<file path="src/rtl/mem_arbiter_pkg.sv">
// Shared widths, size codes, state encodings and helpers for the RAM arbiter.
package mem_arbiter_pkg;

  localparam int unsigned RamAdrW = 32;
  localparam int unsigned DatW    = 32;

  // Byte addresses at or above this are memory-mapped I/O.
  localparam logic [RamAdrW-1:0] IoBase = 32'h0003_0000;

  // Access size codes (3 is illegal and behaves as a word).
  localparam logic [1:0] SzB = 2'd0;
  localparam logic [1:0] SzH = 2'd1;
  localparam logic [1:0] SzW = 2'd2;

  // Controller state encodings.
  localparam logic [2:0] StIdle   = 3'd0;
  localparam logic [2:0] StRead   = 3'd1;
  localparam logic [2:0] StWrite  = 3'd2;
  localparam logic [2:0] StIoWait = 3'd3;
  localparam logic [2:0] StDone   = 3'd4;

  typedef enum logic {
    OwnIc = 1'b0,
    OwnLs = 1'b1
  } owner_e;

  // Number of RAM byte cycles for a size code.
  function automatic logic [2:0] size_bytes(input logic [1:0] size);
    case (size)
      SzB:     return 3'd1;
      SzH:     return 3'd2;
      SzW:     return 3'd4;
      default: return 3'd4;
    endcase
  endfunction

endpackage

</file>
<file path="src/rtl/mem_arbiter_if.sv">
// Requester-side and RAM-side bus of the memory arbiter.
interface mem_arbiter_if;
  import mem_arbiter_pkg::*;

  // RAM pins
  logic [7:0]         mem_din;
  logic [7:0]         mem_dout;
  logic [RamAdrW-1:0] mem_a;
  logic               mem_wr;

  // Instruction fetch path
  logic               ic_req;
  logic [RamAdrW-1:0] ic_addr;
  logic               ic_ok;
  logic [DatW-1:0]    ic_data;

  // Load/store buffer path
  logic               ls_req;
  logic               ls_wr;
  logic [1:0]         ls_size;
  logic [RamAdrW-1:0] ls_addr;
  logic [DatW-1:0]    ls_wdata;
  logic               ls_ok;
  logic [DatW-1:0]    ls_rdata;

  // Arbiter side
  modport slave (
    input  mem_din, ic_req, ic_addr, ls_req, ls_wr, ls_size, ls_addr, ls_wdata,
    output mem_dout, mem_a, mem_wr, ic_ok, ic_data, ls_ok, ls_rdata
  );

  // Requester / RAM side
  modport master (
    output mem_din, ic_req, ic_addr, ls_req, ls_wr, ls_size, ls_addr, ls_wdata,
    input  mem_dout, mem_a, mem_wr, ic_ok, ic_data, ls_ok, ls_rdata
  );

endinterface

</file>
<file path="src/rtl/mem_rr_arb.sv">
// Two-way round-robin grant between instruction fetch and load/store.
module mem_rr_arb (
  input  logic clk,
  input  logic rst,
  input  logic arb_en,    // a grant taken this cycle updates the history
  input  logic req_ic,
  input  logic req_ls,
  output logic gnt_valid,
  output logic gnt_ls      // 1 = grant LSB, 0 = grant ic
);

  logic last_ls_q;

  // On a tie, favour whichever side was not granted last.
  always_comb begin
    gnt_valid = req_ic | req_ls;
    gnt_ls    = req_ls & (~req_ic | ~last_ls_q);
  end

  // Remember the most recent winner; reset to ic so LSB wins the first tie.
  always_ff @(posedge clk) begin
    if (rst) begin
      last_ls_q <= 1'b0;
    end else if (arb_en && gnt_valid) begin
      last_ls_q <= gnt_ls;
    end
  end

endmodule

</file>
<file path="src/rtl/mem_arbiter.sv">
// Byte-serial RAM controller shared by ins_cache fills and the LSB.
module mem_arbiter
  import mem_arbiter_pkg::*;
(
  input  logic          clk,
  input  logic          rst,
  input  logic          en,
  input  logic          flush,
  input  logic          io_buffer_full,
  mem_arbiter_if.slave  bus
);

  logic [2:0]         state_q, state_d;
  logic [2:0]         cnt_q, cnt_d;
  logic [2:0]         nbytes_q, nbytes_d;
  owner_e             owner_q, owner_d;
  logic [RamAdrW-1:0] addr_q, addr_d;
  logic [DatW-1:0]    wdata_q, wdata_d;
  logic [DatW-1:0]    data_q, data_d;

  logic req_ic_m, req_ls_m, arb_en, gnt_valid, gnt_ls;
  logic [1:0] rd_idx;

  // In DONE the owner's request is stale (it drops at the end of the ok cycle),
  // so only the other side may win the grant taken at that edge.
  assign req_ic_m = bus.ic_req & ~((state_q == StDone) & (owner_q == OwnIc));
  assign req_ls_m = bus.ls_req & ~((state_q == StDone) & (owner_q == OwnLs));
  assign arb_en   = en & ((state_q == StIdle) | (state_q == StDone));

  // Read data lags its address by one cycle, so cnt k captures byte k-1.
  assign rd_idx = 2'(cnt_q - 3'd1);

  mem_rr_arb u_rr_arb (
    .clk       (clk),
    .rst       (rst),
    .arb_en    (arb_en),
    .req_ic    (req_ic_m),
    .req_ls    (req_ls_m),
    .gnt_valid (gnt_valid),
    .gnt_ls    (gnt_ls)
  );

  // Next-state: grant, byte sequencing, read assembly, flush abort and pause.
  always_comb begin
    state_d  = state_q;
    cnt_d    = cnt_q;
    nbytes_d = nbytes_q;
    owner_d  = owner_q;
    addr_d   = addr_q;
    wdata_d  = wdata_q;
    data_d   = data_q;

    if (en) begin
      case (state_q)
        StIdle, StDone: begin
          state_d = StIdle;
          if (gnt_valid) begin
            cnt_d  = '0;
            data_d = '0;
            if (gnt_ls) begin
              owner_d  = OwnLs;
              addr_d   = bus.ls_addr;
              nbytes_d = size_bytes(bus.ls_size);
              wdata_d  = bus.ls_wdata;
              if (!bus.ls_wr) begin
                state_d = StRead;
              end else if ((bus.ls_addr >= IoBase) && io_buffer_full) begin
                state_d = StIoWait;
              end else begin
                state_d = StWrite;
              end
            end else begin
              owner_d  = OwnIc;
              addr_d   = bus.ic_addr;
              nbytes_d = 3'd4;
              wdata_d  = '0;
              state_d  = StRead;
            end
          end
        end
        StRead: begin
          if (flush) begin
            state_d = StIdle;
          end else begin
            if (cnt_q != 3'd0) begin
              data_d[{rd_idx, 3'b000} +: 8] = bus.mem_din;
            end
            if (cnt_q == nbytes_q) begin
              state_d = StDone;
            end else begin
              cnt_d = cnt_q + 3'd1;
            end
          end
        end
        StWrite: begin
          // Stores are committed; flush does not abort them.
          if (cnt_q == nbytes_q - 3'd1) begin
            state_d = StDone;
          end else begin
            cnt_d = cnt_q + 3'd1;
          end
        end
        StIoWait: begin
          if (!io_buffer_full) begin
            state_d = StWrite;
            cnt_d   = '0;
          end
        end
        default: state_d = StIdle;
      endcase
    end else if ((state_q == StRead) || (state_q == StWrite)) begin
      // A paused transfer restarts from byte 0 when enable returns.
      cnt_d = '0;
    end
  end

  // State registers.
  always_ff @(posedge clk) begin
    if (rst) begin
      state_q  <= StIdle;
      cnt_q    <= '0;
      nbytes_q <= '0;
      owner_q  <= OwnIc;
      addr_q   <= '0;
      wdata_q  <= '0;
      data_q   <= '0;
    end else begin
      state_q  <= state_d;
      cnt_q    <= cnt_d;
      nbytes_q <= nbytes_d;
      owner_q  <= owner_d;
      addr_q   <= addr_d;
      wdata_q  <= wdata_d;
      data_q   <= data_d;
    end
  end

  // RAM pins and completion handshakes.
  always_comb begin
    bus.mem_a    = '0;
    bus.mem_dout = '0;
    bus.mem_wr   = 1'b0;
    if ((state_q == StRead) && (cnt_q < nbytes_q)) begin
      bus.mem_a = addr_q + RamAdrW'(cnt_q);
    end else if (state_q == StWrite) begin
      bus.mem_a    = addr_q + RamAdrW'(cnt_q);
      bus.mem_dout = wdata_q[{cnt_q[1:0], 3'b000} +: 8];
      bus.mem_wr   = en;
    end

    bus.ic_ok    = en & (state_q == StDone) & (owner_q == OwnIc);
    bus.ls_ok    = en & (state_q == StDone) & (owner_q == OwnLs);
    bus.ic_data  = (owner_q == OwnIc) ? data_q : '0;
    bus.ls_rdata = (owner_q == OwnLs) ? data_q : '0;
  end

endmodule

</file>
<file path="src/flat_wrapper.sv">
// flat-port wrapper written by rule: the top's interface ports become plain ports
module mem_arbiter_flat import mem_arbiter_pkg::*;
  (clk, rst, en, flush, io_buffer_full, bus_mem_din, bus_ic_req, bus_ic_addr, bus_ls_req, bus_ls_wr, bus_ls_size, bus_ls_addr, bus_ls_wdata, bus_mem_dout, bus_mem_a, bus_mem_wr, bus_ic_ok, bus_ic_data, bus_ls_ok, bus_ls_rdata);
  mem_arbiter_if bus_i ();
  input  logic clk;
  input  logic rst;
  input  logic en;
  input  logic flush;
  input  logic io_buffer_full;
  input wire logic [$bits(bus_i.mem_din)-1:0] bus_mem_din;
  input wire logic [$bits(bus_i.ic_req)-1:0] bus_ic_req;
  input wire logic [$bits(bus_i.ic_addr)-1:0] bus_ic_addr;
  input wire logic [$bits(bus_i.ls_req)-1:0] bus_ls_req;
  input wire logic [$bits(bus_i.ls_wr)-1:0] bus_ls_wr;
  input wire logic [$bits(bus_i.ls_size)-1:0] bus_ls_size;
  input wire logic [$bits(bus_i.ls_addr)-1:0] bus_ls_addr;
  input wire logic [$bits(bus_i.ls_wdata)-1:0] bus_ls_wdata;
  output wire logic [$bits(bus_i.mem_dout)-1:0] bus_mem_dout;
  output wire logic [$bits(bus_i.mem_a)-1:0] bus_mem_a;
  output wire logic [$bits(bus_i.mem_wr)-1:0] bus_mem_wr;
  output wire logic [$bits(bus_i.ic_ok)-1:0] bus_ic_ok;
  output wire logic [$bits(bus_i.ic_data)-1:0] bus_ic_data;
  output wire logic [$bits(bus_i.ls_ok)-1:0] bus_ls_ok;
  output wire logic [$bits(bus_i.ls_rdata)-1:0] bus_ls_rdata;
  assign bus_i.mem_din = bus_mem_din;
  assign bus_i.ic_req = bus_ic_req;
  assign bus_i.ic_addr = bus_ic_addr;
  assign bus_i.ls_req = bus_ls_req;
  assign bus_i.ls_wr = bus_ls_wr;
  assign bus_i.ls_size = bus_ls_size;
  assign bus_i.ls_addr = bus_ls_addr;
  assign bus_i.ls_wdata = bus_ls_wdata;
  assign bus_mem_dout = bus_i.mem_dout;
  assign bus_mem_a = bus_i.mem_a;
  assign bus_mem_wr = bus_i.mem_wr;
  assign bus_ic_ok = bus_i.ic_ok;
  assign bus_ic_data = bus_i.ic_data;
  assign bus_ls_ok = bus_i.ls_ok;
  assign bus_ls_rdata = bus_i.ls_rdata;
  mem_arbiter u_core (.clk(clk), .rst(rst), .en(en), .flush(flush), .io_buffer_full(io_buffer_full), .bus(bus_i));
endmodule
</file>
<file path="config.mk">
export PLATFORM = ihp-sg13g2
export DESIGN_NAME = mem_arbiter_flat
export DESIGN_NICKNAME = d
export VERILOG_FILES = /design/src/rtl/mem_arbiter_pkg.sv /design/src/rtl/mem_arbiter_if.sv /design/src/rtl/mem_rr_arb.sv /design/src/rtl/mem_arbiter.sv /design/src/flat_wrapper.sv
export SDC_FILE = /design/constraint.sdc
export NUM_CORES = 1
export LEC_CHECK = 0
export ABC_AREA = 1
export BUFFER_PORTS_ARGS = -buffer_cell sg13g2_buf_2
export CORE_AREA = 18 18 178 181
export CTS_BUF_LIST = sg13g2_buf_8 sg13g2_buf_16
export DETAILED_ROUTE_END_ITERATION = 8
export DIE_AREA = 0 0 196 199
export GPL_ROUTABILITY_DRIVEN = 0
export GPL_TIMING_DRIVEN = 0
export PLACE_DENSITY = 0.67
export SLEW_MARGIN = 20
export SYNTH_ARGS = -nofsm -noshare
export SYNTH_HDL_FRONTEND = slang
export SYNTH_SLANG_ARGS = --single-unit
</file>
<file path="constraint.sdc">
create_clock -name clk -period 3.3 [get_ports clk]
set_input_delay 0.66 -clock clk [delete_from_list [all_inputs] [get_ports clk]]
set_output_delay 0.66 -clock clk [all_outputs]
set_load 0.005 [all_outputs]
</file>
* After elaboration in Yosys (flattened, before gate mapping)
Index checks and enable logic that the tools add are counted.
Word-level totals: input bits 114, logic and storage cells 103, memories kept 0, ROM bits 0, bits in writable memories 0, register bits 107, latch bits 0
Cells by class: multipliers 0, add/sub/neg operators 5, reductions and logical operators 14, order comparisons 2, multiplexer cells 35, shift operators 3, bitwise gates (word level) 17, eq/ne operators 19, div/mod/pow operators 0
Operator list (number):
- $mux W32 | 9
- $pmux W32 S2 | 1
- $mux W3 | 15
- $add A32 B3 Y32 | 1
- $bwmux W32 | 1
- $ge A32 B18 Y1 const B | 1
- $shift A8 B7 Y32 const A | 1
- $shiftx A32 B6 Y8 | 1
- $shiftx A8 B7 Y32 | 1
- $pmux W3 S4 | 2
- $mux W8 | 2
- $ne A3 B3 Y1 const B | 5
- $and A1 B1 Y1 | 9
- $neg A5 Y7 | 1
- $reduce_and A7 Y1 | 1
- $eq A3 B2 Y1 const B | 2
- $eq A3 B3 Y1 | 2
- $ne A2 B2 Y1 const B | 3
- $pmux W3 S2 | 1
- $ne A5 B1 Y1 const B | 1
- $not A1 Y1 | 5
- $reduce_and A5 Y1 | 1
- $mux W1 | 4
- $ne A2 B1 Y1 const B | 2
- other kinds (18) | 23

* Longest topological paths before layout
Gate-level depths: netlist of run 1.
word-level depth 10, mapped depth 15, gate-level depth less buffers 14

* Hierarchy
Synthesis of run 1 repeated with hierarchy kept, for this count alone.
Unflattened totals: cells, all modules 863, area, all modules 11574.3 sq um
By module, submodules not included:
- mem_arbiter | area each 11418.2 sq um, seq. area each 5192.8 sq um, cells each 850, instances 1
- mem_rr_arb | area each 156.0 sq um, seq. area each 49.0 sq um, cells each 13, instances 1

* Least setup slack after synthesis of run 1
No wires, ideal clock.
path kind reg2out, start point reg u_core.cnt_q[0], end point out bus_mem_a[31], arrival time 1.937 ns, stages on the path, launching flop included 15, path slack 0.703 ns, buffers on the path 1, path through dfrbpq_1 buf_16 nand2_2 o21ai_1 nor2b_2 nor3_2 nand4_1 nor3_2 nand4_1 nor3_2 nand4_1 nor3_2 nand3_1 nand2_1 nor2b_2
Between the ends: word-level cells in the longest chain between the ends 3
Ends and longest elaborated chain:
- start: declaration | RTL line mem_arbiter.sv:14 | logic [2:0] cnt_q, cnt_d;
- start signal: assignment | RTL line mem_arbiter.sv:129 | cnt_q <= cnt_d;
- $add A32 B3 Y32 / $lt A3 B3 Y1 (equally long branches) | RTL line mem_arbiter.sv:144, mem_arbiter.sv:146, mem_arbiter.sv:143
- $mux W32 / $logic_and A1 B1 Y1 (equally long branches) | RTL line mem_arbiter.sv:145, mem_arbiter.sv:143
- $mux W32 * | RTL line mem_arbiter.sv:143 | if ((state_q == StRead) && (cnt_q < nbytes_q)) begin
- end: declaration | RTL line flat_wrapper.sv:19 | output wire logic [$bits(bus_i.mem_a)-1:0] bus_mem_a;
Every way passes the cells marked *; elsewhere a longest branch is shown, timed or not.

* Worst setup path after layout of run 1
start point reg u_core.cnt_q[1], end point out bus_mem_a[29]
The elaborated chain is that of the path after synthesis.

==> results of run 1 <==
==> area by class of cell <==
cell class / instances / area (um2) / area share (%)
inverter: 96 / 523 / 3.43
buffer: 56 / 425 / 2.79
tie: 106 / 769 / 5.05
sequential: 106 / 5200 / 34.1
clock inverter: 6 / 32.7 / 0.214
timing repair buffer: 282 / 2480 / 16.3
multi-input combinational: 569 / 5070 / 33.2
clock buffer: 17 / 749 / 4.92
==> power breakdown <==
part / internal [mW] / total, mW / switching (mW)
Clock: 0.731 / 1.11 / 0.374
Combinational: 0.149 / 0.409 / 0.260
Sequential: 1.83 / 1.87 / 0.0347
Total: 2.71 / 3.38 / 0.668
==> timing repair <==
action / in CTS / in global routing
pin swaps: 2 / 11
setup endpoints to repair: 8 / 13
setup buffers: 2 / 13
hold buffers: 0 / 0
gates resized for setup: 0 / 6
==> routing by layer <==
| layer | part of all wire (%) | wire [um] | vias to the layer above |
|---|---|---|---|
| Metal5 | 0.013 | 4 | - |
| Metal4 | 3.1 | 965 | 2 |
| Metal3 | 45 | 13900 | 109 |
| Metal2 | 52 | 16000 | 2943 |
| Metal1 | - | - | 3539 |
==> tightest hold or removal path, cell delays in order, from the launching register on <==
cell and delay, ns:
dfrbpq_1 0.16, inv_1 0.06, a21oi_1 0.06
==> metrics by stage <==
stage               total power [mW]  TNS [ns]  std cells  setup WS, ns  util (%)
floorplan                       2.11         0        934         0.703         -
global placement                2.26         0       1153         0.227      55.3
detailed placement              2.29         0       1201         0.172      56.7
CTS                             3.40         0       1226        0.0125      59.9
global route                    3.50    -0.232       1238       -0.0643      60.2
finish                          3.38         0       1238         0.141      60.2
==> state kept, by name, summed over array words and instances (netlist names) <==
name,cells
u_core.addr_q,32
u_core.cnt_q,3
u_core.data_q,32
u_core.nbytes_q,3
u_core.state_q,3
u_core.u_rr_arb.last_ls_q,1
u_core.wdata_q,32
==> cell usage after synthesis, drive strengths merged <==
master  count
dfrbpq    106
nor2b      69
and3        9
buf        57
tiehi       1
nor4        2
nand2b      1
nand4       6
a22oi      70
a21oi      88
nor3       35
xnor2       5
a221oi      2
nor2      103
o21ai      56
inv        96
nand2     109
nand3b      4
nand3      10
==> worst min-delay path by stage <==
stage                           start           endpoint  cells after the start
CTS                 u_core.data_q[24]  u_core.data_q[24]                      2
global placement    u_core.addr_q[31]  u_core.addr_q[31]                      2
detailed placement  u_core.data_q[24]  u_core.data_q[24]                      2
floorplan           u_core.addr_q[19]  u_core.addr_q[19]                      2
global route        u_core.data_q[24]  u_core.data_q[24]                      2
finish              u_core.addr_q[22]  u_core.addr_q[22]                      2
==> cell families (layout without fill, tap and decap cells) <==
logic type	after synthesis	in the layout	synth area share, %
simple gates	348	348	25.6
xor+xnor	5	5	0.646
compound gates	216	216	18.6
buf+inv	153	457	8.83
flops	106	106	46.2
other cells	1	106	0.0646
==> flow_summary_export.csv, run 1 <==
group,metric,value,unit
cts,numCtsBuffers,17,
sta,fmax,0.317,GHz
grt,use_metal2,25.0,%
drt,route.vias.total,6593,
drt,antenna_left,0,
synth,yosysWarningCount,1,
placement,hpwl,25.6,mm
grt,first_global_vias,6709,
grt,use_metal3,17.1,%
critical_path,worstPathMaxFanout,8,
critical_path,crit_path_start_kind,"flip-flop",
sta,worst_pin_slew,0.431,ns
cts,cts_tree,"done",
synth,synth_top_area_share,46.2,%
outcome,violations,"max-fanout violations",
grt,grt.busiest_layer,"Metal2",
drt,finalWirelength,30.8,mm
synth,syn_area_per_cell,13.6,um2
synth,synthCells,829,
cts,root_buffer,"buf_8",
final_layout,num_antenna_cells,0,
final_layout,fin_nets,1348,
critical_path,cp.required,2.64,ns
grt,grt_remaining_overflow,0,
grt,grt.total_usage,10.3,%
die,dieArea,39000,um2
drt,firstDrtPassIters,5,
cts,insertion_delay,0.30,ns
die,ios,221,
critical_path,regToRegEndpoint,"u_core.wdata_q[3]",
cts,clock_sinks,106,
sta,period_needed,3.16,ns
cts,cts_buffer_depth,2,
final_layout,drive_above_1_share,20.8,%
critical_path,r2r_start,"u_core.state_q[1]",
sta,slew_headroom,82.8,%
sta,rsz0062_at_grt,"true",
critical_path,critical_path.top_delay_family,"simple AND/OR/NAND/NOR gates",
sta,drv_slew,0,
die,fp.dieW,196,um
sta,hold_ws,0.311,ns
job,cap_viol_max_count,0,
grt,antenna_found_initial,0,
final_layout,final_common_cell,"buf_2",
synth,synth_seq_cells,106,
synth,yosysSeqAreaShare,46.2,%
grt,grt_pass1_wl,45.6,mm
critical_path,endpoint_kind,"output port",
critical_path,endpoint,"bus_mem_a[29]",
grt,use_metal4,0.207,%
critical_path,critPathKind,"flip-flop to output port",
die,start_util,44.4,%
final_layout,most-common-layout-cells,"buf_2 (221), buf_1 (113), nand2_1 (107)",
sta,fin_crit_sh,95.7,%
critical_path,regToRegSetupSlack,1.32,ns
critical_path,crit_buf_inv,6,
synth,yosys-top-cells-area,"dfrbpq_1 (46%), a21oi_1 (7.1%), nand2_1 (6.9%)",
grt,grt_max_degree,17,
die,coreArea,25300,um2
final_layout,syn2layout_area_growth,35.5,%
final_layout,nFillCells,1457,
drt,via_per_inst,5.33,
critical_path,crit_slowest_cell,"dfrbpq_1",
cts,cts.clk_slew.worst_paths,0.03,ns
synth,yosys.area.top_type,"dfrbpq_1",
critical_path,slowest_delay,0.19,ns
die,rows,42,
critical_path,cp.depth,18,
critical_path,cp_common_cell,"nor3_2",
sta,finClkSkew,0.00541,ns
critical_path,r2r_cells,16,
placement,port_buffers,219,
power,p_leak,695,nW
synth,ys_types,26,
synth,synthesis.area,11200,um2
critical_path,critPathLaunch,"u_core.cnt_q[1]",
drt,wl_per_cell,24.9,um
drt,drt_iter0_markers,298,
sta,setup_viol,0,
die,nWellTaps,0,
power,power.density,222,nW/um2
sta,hold_viol,0,
power,peakVddDrop,5.45,mV
placement,placedInstanceArea,14300,um2
final_layout,final_design_area_no_fill,15200,um2
drt,route.detailed.drc,0,
critical_path,crit_arrival,2.50,ns
sta,drv_fanout,1,
critical_path,cp_cell_sequence,"buf_8 -> nor2_2 -> o21ai_1 -> nor2b_2 -> nor3_2 -> nand4_1 -> buf_2 -> nor3_2 -> nand4_1 -> buf_4 -> nor3_2 -> nand4_1 -> buf_4 -> nor3_2 -> buf_8 -> nand3b_1 -> a21oi_1 -> buf_2",
die,chipHeight,199,um
cts,htree_levels,4,
hold_path,hold_class,"flip-flop to flip-flop",
outcome,status,"finished with violations",
(Power assumes the default switching activity.)
==> run 2, diff against run 1 <==
--- a/config.mk
+++ b/config.mk
@@ -6,14 +6,14 @@
 export NUM_CORES = 1
 export LEC_CHECK = 0
 export ABC_AREA = 1
-export BUFFER_PORTS_ARGS = -buffer_cell sg13g2_buf_2
 export CORE_AREA = 18 18 178 181
 export CTS_BUF_LIST = sg13g2_buf_8 sg13g2_buf_16
 export DETAILED_ROUTE_END_ITERATION = 8
 export DIE_AREA = 0 0 196 199
+export DONT_BUFFER_PORTS = 1
 export GPL_ROUTABILITY_DRIVEN = 0
 export GPL_TIMING_DRIVEN = 0
-export PLACE_DENSITY = 0.67
+export PLACE_DENSITY = 0.57
 export SLEW_MARGIN = 20
 export SYNTH_ARGS = -nofsm -noshare
 export SYNTH_HDL_FRONTEND = slang
==> flow_summary_export.csv, run 2 (synthesis gave the netlist of run 1 again) <==
group,metric,value,unit
placement,hpwl,24.8,mm
cts,cts.clk_slew.worst_paths,0.03,ns
outcome,status,"finished with violations",
outcome,violations,"max-fanout violations",
power,total_power,3.33,mW
sta,fmax,0.318,GHz
final_layout,fin_nets,1131,
cts,numCtsBuffers,17,
sta,fin_crit_sh,95.2,%
grt,use_metal3,15.4,%
drt,firstDrtPassIters,5,
cts,insertion_delay,0.30,ns
cts,cts_buffer_depth,2,
power,p_leak,793,nW
job,cap_viol_max_count,0,
drt,via_per_inst,5.88,
drt,wl_per_cell,29.1,um
critical_path,critical_path.top_delay_family,"simple AND/OR/NAND/NOR gates",
final_layout,drive_above_1_share,3.53,%
die,nWellTaps,0,
final_layout,final_common_cell,"buf_1",
critical_path,cp.required,2.64,ns
drt,route.vias.total,6008,
critical_path,crit_slowest_cell,"nand4_1",
die,ios,221,
drt,finalWirelength,29.8,mm
critical_path,crit_path_start_kind,"flip-flop",
final_layout,syn2layout_area_growth,17.9,%
final_layout,fin_util,52.4,%
cts,root_buffer,"buf_8",
critical_path,slowest_delay,0.21,ns
power,power.density,251,nW/um2
cts,htree_levels,4,
grt,grt_pass1_wl,43.4,mm
grt,first_global_vias,5868,
cts,clock_sinks,106,
grt,grt_remaining_overflow,0,
sta,period_needed,3.14,ns
critical_path,cp_common_cell,"nor3_2",
drt,wl_metal2,15.6,mm
placement,port_buffers,0,
sta,finClkSkew,0.00611,ns
critical_path,critPathKind,"flip-flop to output port",
critical_path,crit_buf_inv,4,
drt,drt_iter0_markers,313,
drt,antenna_left,0,
drt,wl_metal4,981,um
sta,slew_headroom,82.1,%
grt,use_metal2,25.9,%
cts,cts_tree,"done",
grt,grt.busiest_layer,"Metal2",
critical_path,crit_arrival,2.48,ns
drt,wl_metal3,13.1,mm
sta,rsz0062_at_grt,"true",
critical_path,endpoint_kind,"output port",
die,fp.dieW,196,um
die,start_util,44.4,%
hold_path,hold_class,"flip-flop to flip-flop",
die,rows,42,
grt,use_metal4,0,%
die,dieArea,39000,um2
sta,worst_pin_slew,0.449,ns
sta,setup_viol,0,
grt,antenna_found_initial,0,
critical_path,cp_cell_sequence,"buf_8 -> nor2_2 -> o21ai_1 -> nor2b_2 -> nor3_2 -> nand4_1 -> nor3_2 -> nand4_1 -> buf_2 -> nor3_2 -> nand4_1 -> buf_4 -> nor3_2 -> buf_8 -> nand3_1 -> nand2_1 -> nor2b_2",
grt,grt_max_degree,17,
final_layout,top_regs,"u_core.addr_q (32), u_core.data_q (32), u_core.wdata_q (32)",
drt,route.detailed.drc,0,
sta,drv_slew,0,
critical_path,worstPathMaxFanout,7,
sta,hold_viol,0,
die,coreArea,25300,um2
power,peakVddDrop,4.55,mV
grt,grt.total_usage,10.0,%
sta,drv_fanout,1,
final_layout,most-common-layout-cells,"buf_1 (116), nand2_1 (106), tiehi (106)",
die,chipHeight,199,um
final_layout,num_antenna_cells,0,
## run 2: cell count changes in the layout (fill, tap and decap cells not counted), sizes merged
cell | before | now
buf | 355 | 138
## run 2: worst paths after layout
| check | from | to | slack (ns) | cells after the start |
|---|---|---|---|---|
| setup / recovery | u_core.cnt_q[1] | bus_mem_a[31] | 0.16 | 17 |
| hold / removal | u_core.addr_q[31] | u_core.addr_q[31] | 0.31 | 2 |
| setup reg to reg | u_core.state_q[1] | u_core.wdata_q[14] | 1.32 | 16 |
| hold reg to reg | u_core.addr_q[31] | u_core.addr_q[31] | 0.31 | 2 |
## run 2: worst min-delay path: stages (launching register included)
cell      delay [ns]
dfrbpq_1        0.17
inv_1           0.05
a21oi_1         0.06
## run 2: layout make-up
type | count | area [um2]
flip-flops and latches | 106 | 5200
plain buffers | 56 | 425
repair buffers | 65 | 497
clock buffers | 17 | 749
fillers | 1530 | 12000
inverters | 96 | 523
multi-input cells | 569 | 5060
clock inverters | 6 | 32.7
tie cells | 106 | 769
## run 2: where the power goes
group	switching, mW	total, mW	internal (mW)
Sequential	0.0326	1.86	1.83
Clock	0.382	1.11	0.732
Combinational	0.244	0.351	0.106
## run 2: stage by stage
step | worst slack (ns) | setup TNS, ns | area [um2] | std cells | hold WS (ns)
6_report | 0.158 | 0 | 13300 | 1021 | 0.313
5_1_grt | -0.0401 | -0.0658 | 13300 | 1021 | 0.334
3_5_place_dp | 0.165 | 0 | 12300 | 977 | 0.305
2_1_floorplan | 0.703 | 0 | 12000 | 934 | 0.280
3_3_place_gp | 0.243 | 0 | 12000 | 934 | 0.300
4_1_cts | 0.0566 | 0 | 13100 | 1003 | 0.314
## run 2: metal layers
layer   up-vias  part of all wire [%]
Metal3      155                    44
Metal5        -                 0.010
Metal4        2                   3.3
Metal1     3106                     -
Metal2     2745                    53
## run 2: repair_timing
item	in CTS	in global routing
setup buffers	3	14
setup endpoints to repair	7	10
pin swaps	2	10
hold buffers	0	0
gates resized for setup	0	5
==> run 3, diff against run 2 <==
--- a/config.mk
+++ b/config.mk
@@ -6,10 +6,10 @@
 export NUM_CORES = 1
 export LEC_CHECK = 0
 export ABC_AREA = 1
-export CORE_AREA = 18 18 178 181
+export CORE_AREA = 18 18 180 183
 export CTS_BUF_LIST = sg13g2_buf_8 sg13g2_buf_16
 export DETAILED_ROUTE_END_ITERATION = 8
-export DIE_AREA = 0 0 196 199
+export DIE_AREA = 0 0 198 201
 export DONT_BUFFER_PORTS = 1
 export GPL_ROUTABILITY_DRIVEN = 0
 export GPL_TIMING_DRIVEN = 0
@@ -17,4 +17,5 @@
 export SLEW_MARGIN = 20
 export SYNTH_ARGS = -nofsm -noshare
 export SYNTH_HDL_FRONTEND = slang
+export SYNTH_HIERARCHICAL = 1
 export SYNTH_SLANG_ARGS = --single-unit
==> flow_summary_export.csv, run 3 <==
group,metric,value,unit
drt,antenna_left,0,
placement,dp_slack,-0.0953,ns
cts,cts_buffer_depth,2,
final_layout,final_design_area_no_fill,14200,um2
sta,hold_viol,0,
critical_path,regToRegSetupSlack,0.47,ns
die,ios,221,
grt,first_global_vias,6311,
synth,yosys_most_used_dff,"dfrbpq_1",
critical_path,cp_common_cell,"buf_1",
synth,yosysWarningCount,5,
placement,hpwl,24.7,mm
drt,via_per_inst,5.58,
critical_path,critical_path.top_delay_family,"simple AND/OR/NAND/NOR gates",
power,power.density,248,nW/um2
critical_path,critPathKind,"flip-flop to output port",
final_layout,syn2layout_area_growth,22.4,%
synth,yosysMostFrequentCell,"a21oi_1",
sta,drv_slew,0,
sta,finClkSkew,0.00468,ns
critical_path,r2r_cells,20,
die,nWellTaps,0,
critical_path,crit_buf_inv,11,
sta,setup_tns,-0.0969,ns
final_layout,num_antenna_cells,0,
job,cap_viol_max_count,0,
critical_path,critPathLaunch,"u_core/cnt_q[1]",
synth,syn_area_per_cell,13.4,um2
grt,grt.total_usage,10.2,%
drt,finalWirelength,30.6,mm
grt,antenna_found_initial,0,
drt,wl_metal3,14.0,mm
placement,port_buffers,0,
final_layout,nFillCells,1608,
die,coreArea,26300,um2
sta,fmax,0.298,GHz
cts,cts.clk_slew.worst_paths,0.03,ns
synth,ys_types,29,
cts,ctsHoldBuffers,0,
final_layout,top_regs,"u_core/addr_q (32), u_core/data_q (32), u_core/wdata_q (32)",
cts,clock_sinks,107,
outcome,status,"finished with violations",
final_layout,drive_above_1_share,6.46,%
drt,firstDrtPassIters,4,
critical_path,r2r_start,"u_core/owner_q",
sta,drv_fanout,1,
die,start_util,44.0,%
critical_path,crit_arrival,2.69,ns
synth,synth_seq_cells,107,
synth,yosys-top-cells-area,"dfrbpq_1 (45%), a21oi_1 (9.3%), nand2_1 (5.9%)",
die,fp.dieW,198,um
sta,setup_viol,3,
die,rows,43,
cts,insertion_delay,0.30,ns
critical_path,slowest_delay,0.19,ns
hold_path,hold_class,"flip-flop to flip-flop",
critical_path,endpoint_kind,"output port",
sta,worst_pin_slew,0.254,ns
critical_path,worstPathMaxFanout,3,
critical_path,crit_path_start_kind,"flip-flop",
final_layout,final_cells,1114,
drt,route.detailed.drc,0,
critical_path,endpoint,"bus_mem_a[21]",
drt,wl_per_cell,27.5,um
sta,timing.final.ws_setup,-0.0516,ns
drt,wl_metal4,836,um
power,p_leak,798,nW
power,peakVddDrop,3.70,mV
synth,synthesis.area,11600,um2
critical_path,regToRegEndpoint,"u_core/data_q[30]",
critical_path,cp.depth,25,
die,chipHeight,201,um
sta,fin_crit_sh,102,%
synth,synthCells,863,
synth,yosys.area.top_type,"dfrbpq_1",
drt,drt_iter0_markers,344,
grt,grt_max_degree,17,
critical_path,crit_slowest_cell,"dfrbpq_1",
synth,synth_top_area_share,45.3,%
cts,numCtsBuffers,17,
synth,ys_top_cells_by_count,"a21oi_1 (119), dfrbpq_1 (107), inv_1 (97)",
grt,grt_pass1_wl,44.9,mm
final_layout,fin_nets,1225,
outcome,violations,"max-fanout violations, negative setup slack",
grt,grt_remaining_overflow,0,
final_layout,most-common-layout-cells,"buf_1 (168), a21oi_1 (118), tiehi (107)",
final_layout,fin_util,53.9,%
drt,wl_metal2,15.8,mm
placement,placedInstanceArea,12700,um2
die,dieArea,39800,um2
sta,rsz0062_at_grt,"true",
cts,htree_levels,4,
cts,cts_tree,"done",
sta,slew_headroom,89.9,%
cts,root_buffer,"buf_8",
final_layout,final_common_cell,"buf_1",
sta,period_needed,3.35,ns
synth,yosysSeqAreaShare,45.3,%
hold_path,min_from,"u_core/data_q[9]",
drt,route.vias.total,6214,
placement,place_inst,1024,
critical_path,cp.required,2.64,ns
==> run 3: cell types whose count changed after synthesis, sizes merged, moves of 5 or more <==
cell	delta
and2	+5
nor2b	+8
nand2	-9
nand3	+14
and3	-6
nand2b	+20
a22oi	-28
nor2	-11
a21oi	+31
nand4	+14
==> run 3: worst register-to-register path, stage delays in order, from the launching register on <==
cell,delay (ns)
dfrbpq_1,0.17
buf_1,0.11
buf_1,0.18
buf_1,0.27
nor3_1,0.15
nor2b_1,0.13
nor2_2,0.07
inv_1,0.04
nand2_1,0.11
nor2_1,0.13
inv_1,0.13
a21oi_1,0.12
and2_1,0.11
buf_1,0.08
buf_1,0.16
o21ai_1,0.10
a21oi_1,0.17
buf_1,0.20
inv_1,0.16
nand2_1,0.07
a21oi_1,0.06
==> run 3: cell type report <==
cell class | instances | area, um2 | area share, %
inverter | 97 | 537 | 3.79
clock inverter | 5 | 27.2 | 0.192
sequential | 107 | 5240 | 37.0
multi-input combinational | 603 | 5490 | 38.8
buffer | 53 | 403 | 2.84
clock buffer | 17 | 749 | 5.29
tie | 107 | 777 | 5.48
timing repair buffer | 125 | 936 | 6.61
==> run 3: power breakdown <==
part           switching, mW  internal [mW]
sequential            0.0453           1.88
clock                  0.379          0.731
combinational          0.322          0.157
total                  0.747           2.77
==> run 3: how the worst min path moves through the flow <==
stage | endpoint | slack, ns | cells after the start
after floorplan | u_core/data_q[9] | 0.28 | 2
after global placement | u_core/data_q[9] | 0.30 | 2
after detailed placement | u_core/data_q[9] | 0.30 | 2
after CTS | u_core/data_q[9] | 0.31 | 2
after global routing | u_core/data_q[9] | 0.32 | 2
final | u_core/data_q[9] | 0.31 | 2
==> run 3: logic make-up (layout without fill, tap and decap cells) <==
group / Yosys count / after routing / share of synthesized area [%]
other: 2 / 107 / 0.125
AO/OA/AOI/OAI: 217 / 217 / 17.7
buffers and inverters: 151 / 297 / 8.25
XOR/XNOR: 3 / 3 / 0.376
flip-flops: 107 / 107 / 45.3
AND/OR/NAND/NOR: 383 / 383 / 28.2
==> run 3: metrics by stage <==
step	total power, mW	hold WS (ns)
floorplan	2.25	0.279
global placement	2.37	0.299
detailed placement	2.41	0.302
CTS	3.54	0.312
global route	3.66	0.320
finish	3.52	0.310
==> run 3: repair_timing <==
action / 4_1_cts / 5_1_grt
endpoints found under the setup margin: 10 / 17
setup buffers: 48 / 73
pin swaps: 12 / 25
resized for setup: 9 / 27
==> run 3: layer usage <==
metal / vias up / track usage (%) / part of all wire, %
Metal3: 138 / 16.8 / 46
Metal2: 2738 / 24.9 / 51
Metal4: 2 / 0 / 2.7
Metal5: - / 0 / 0.12
Metal1: 3336 / - / -
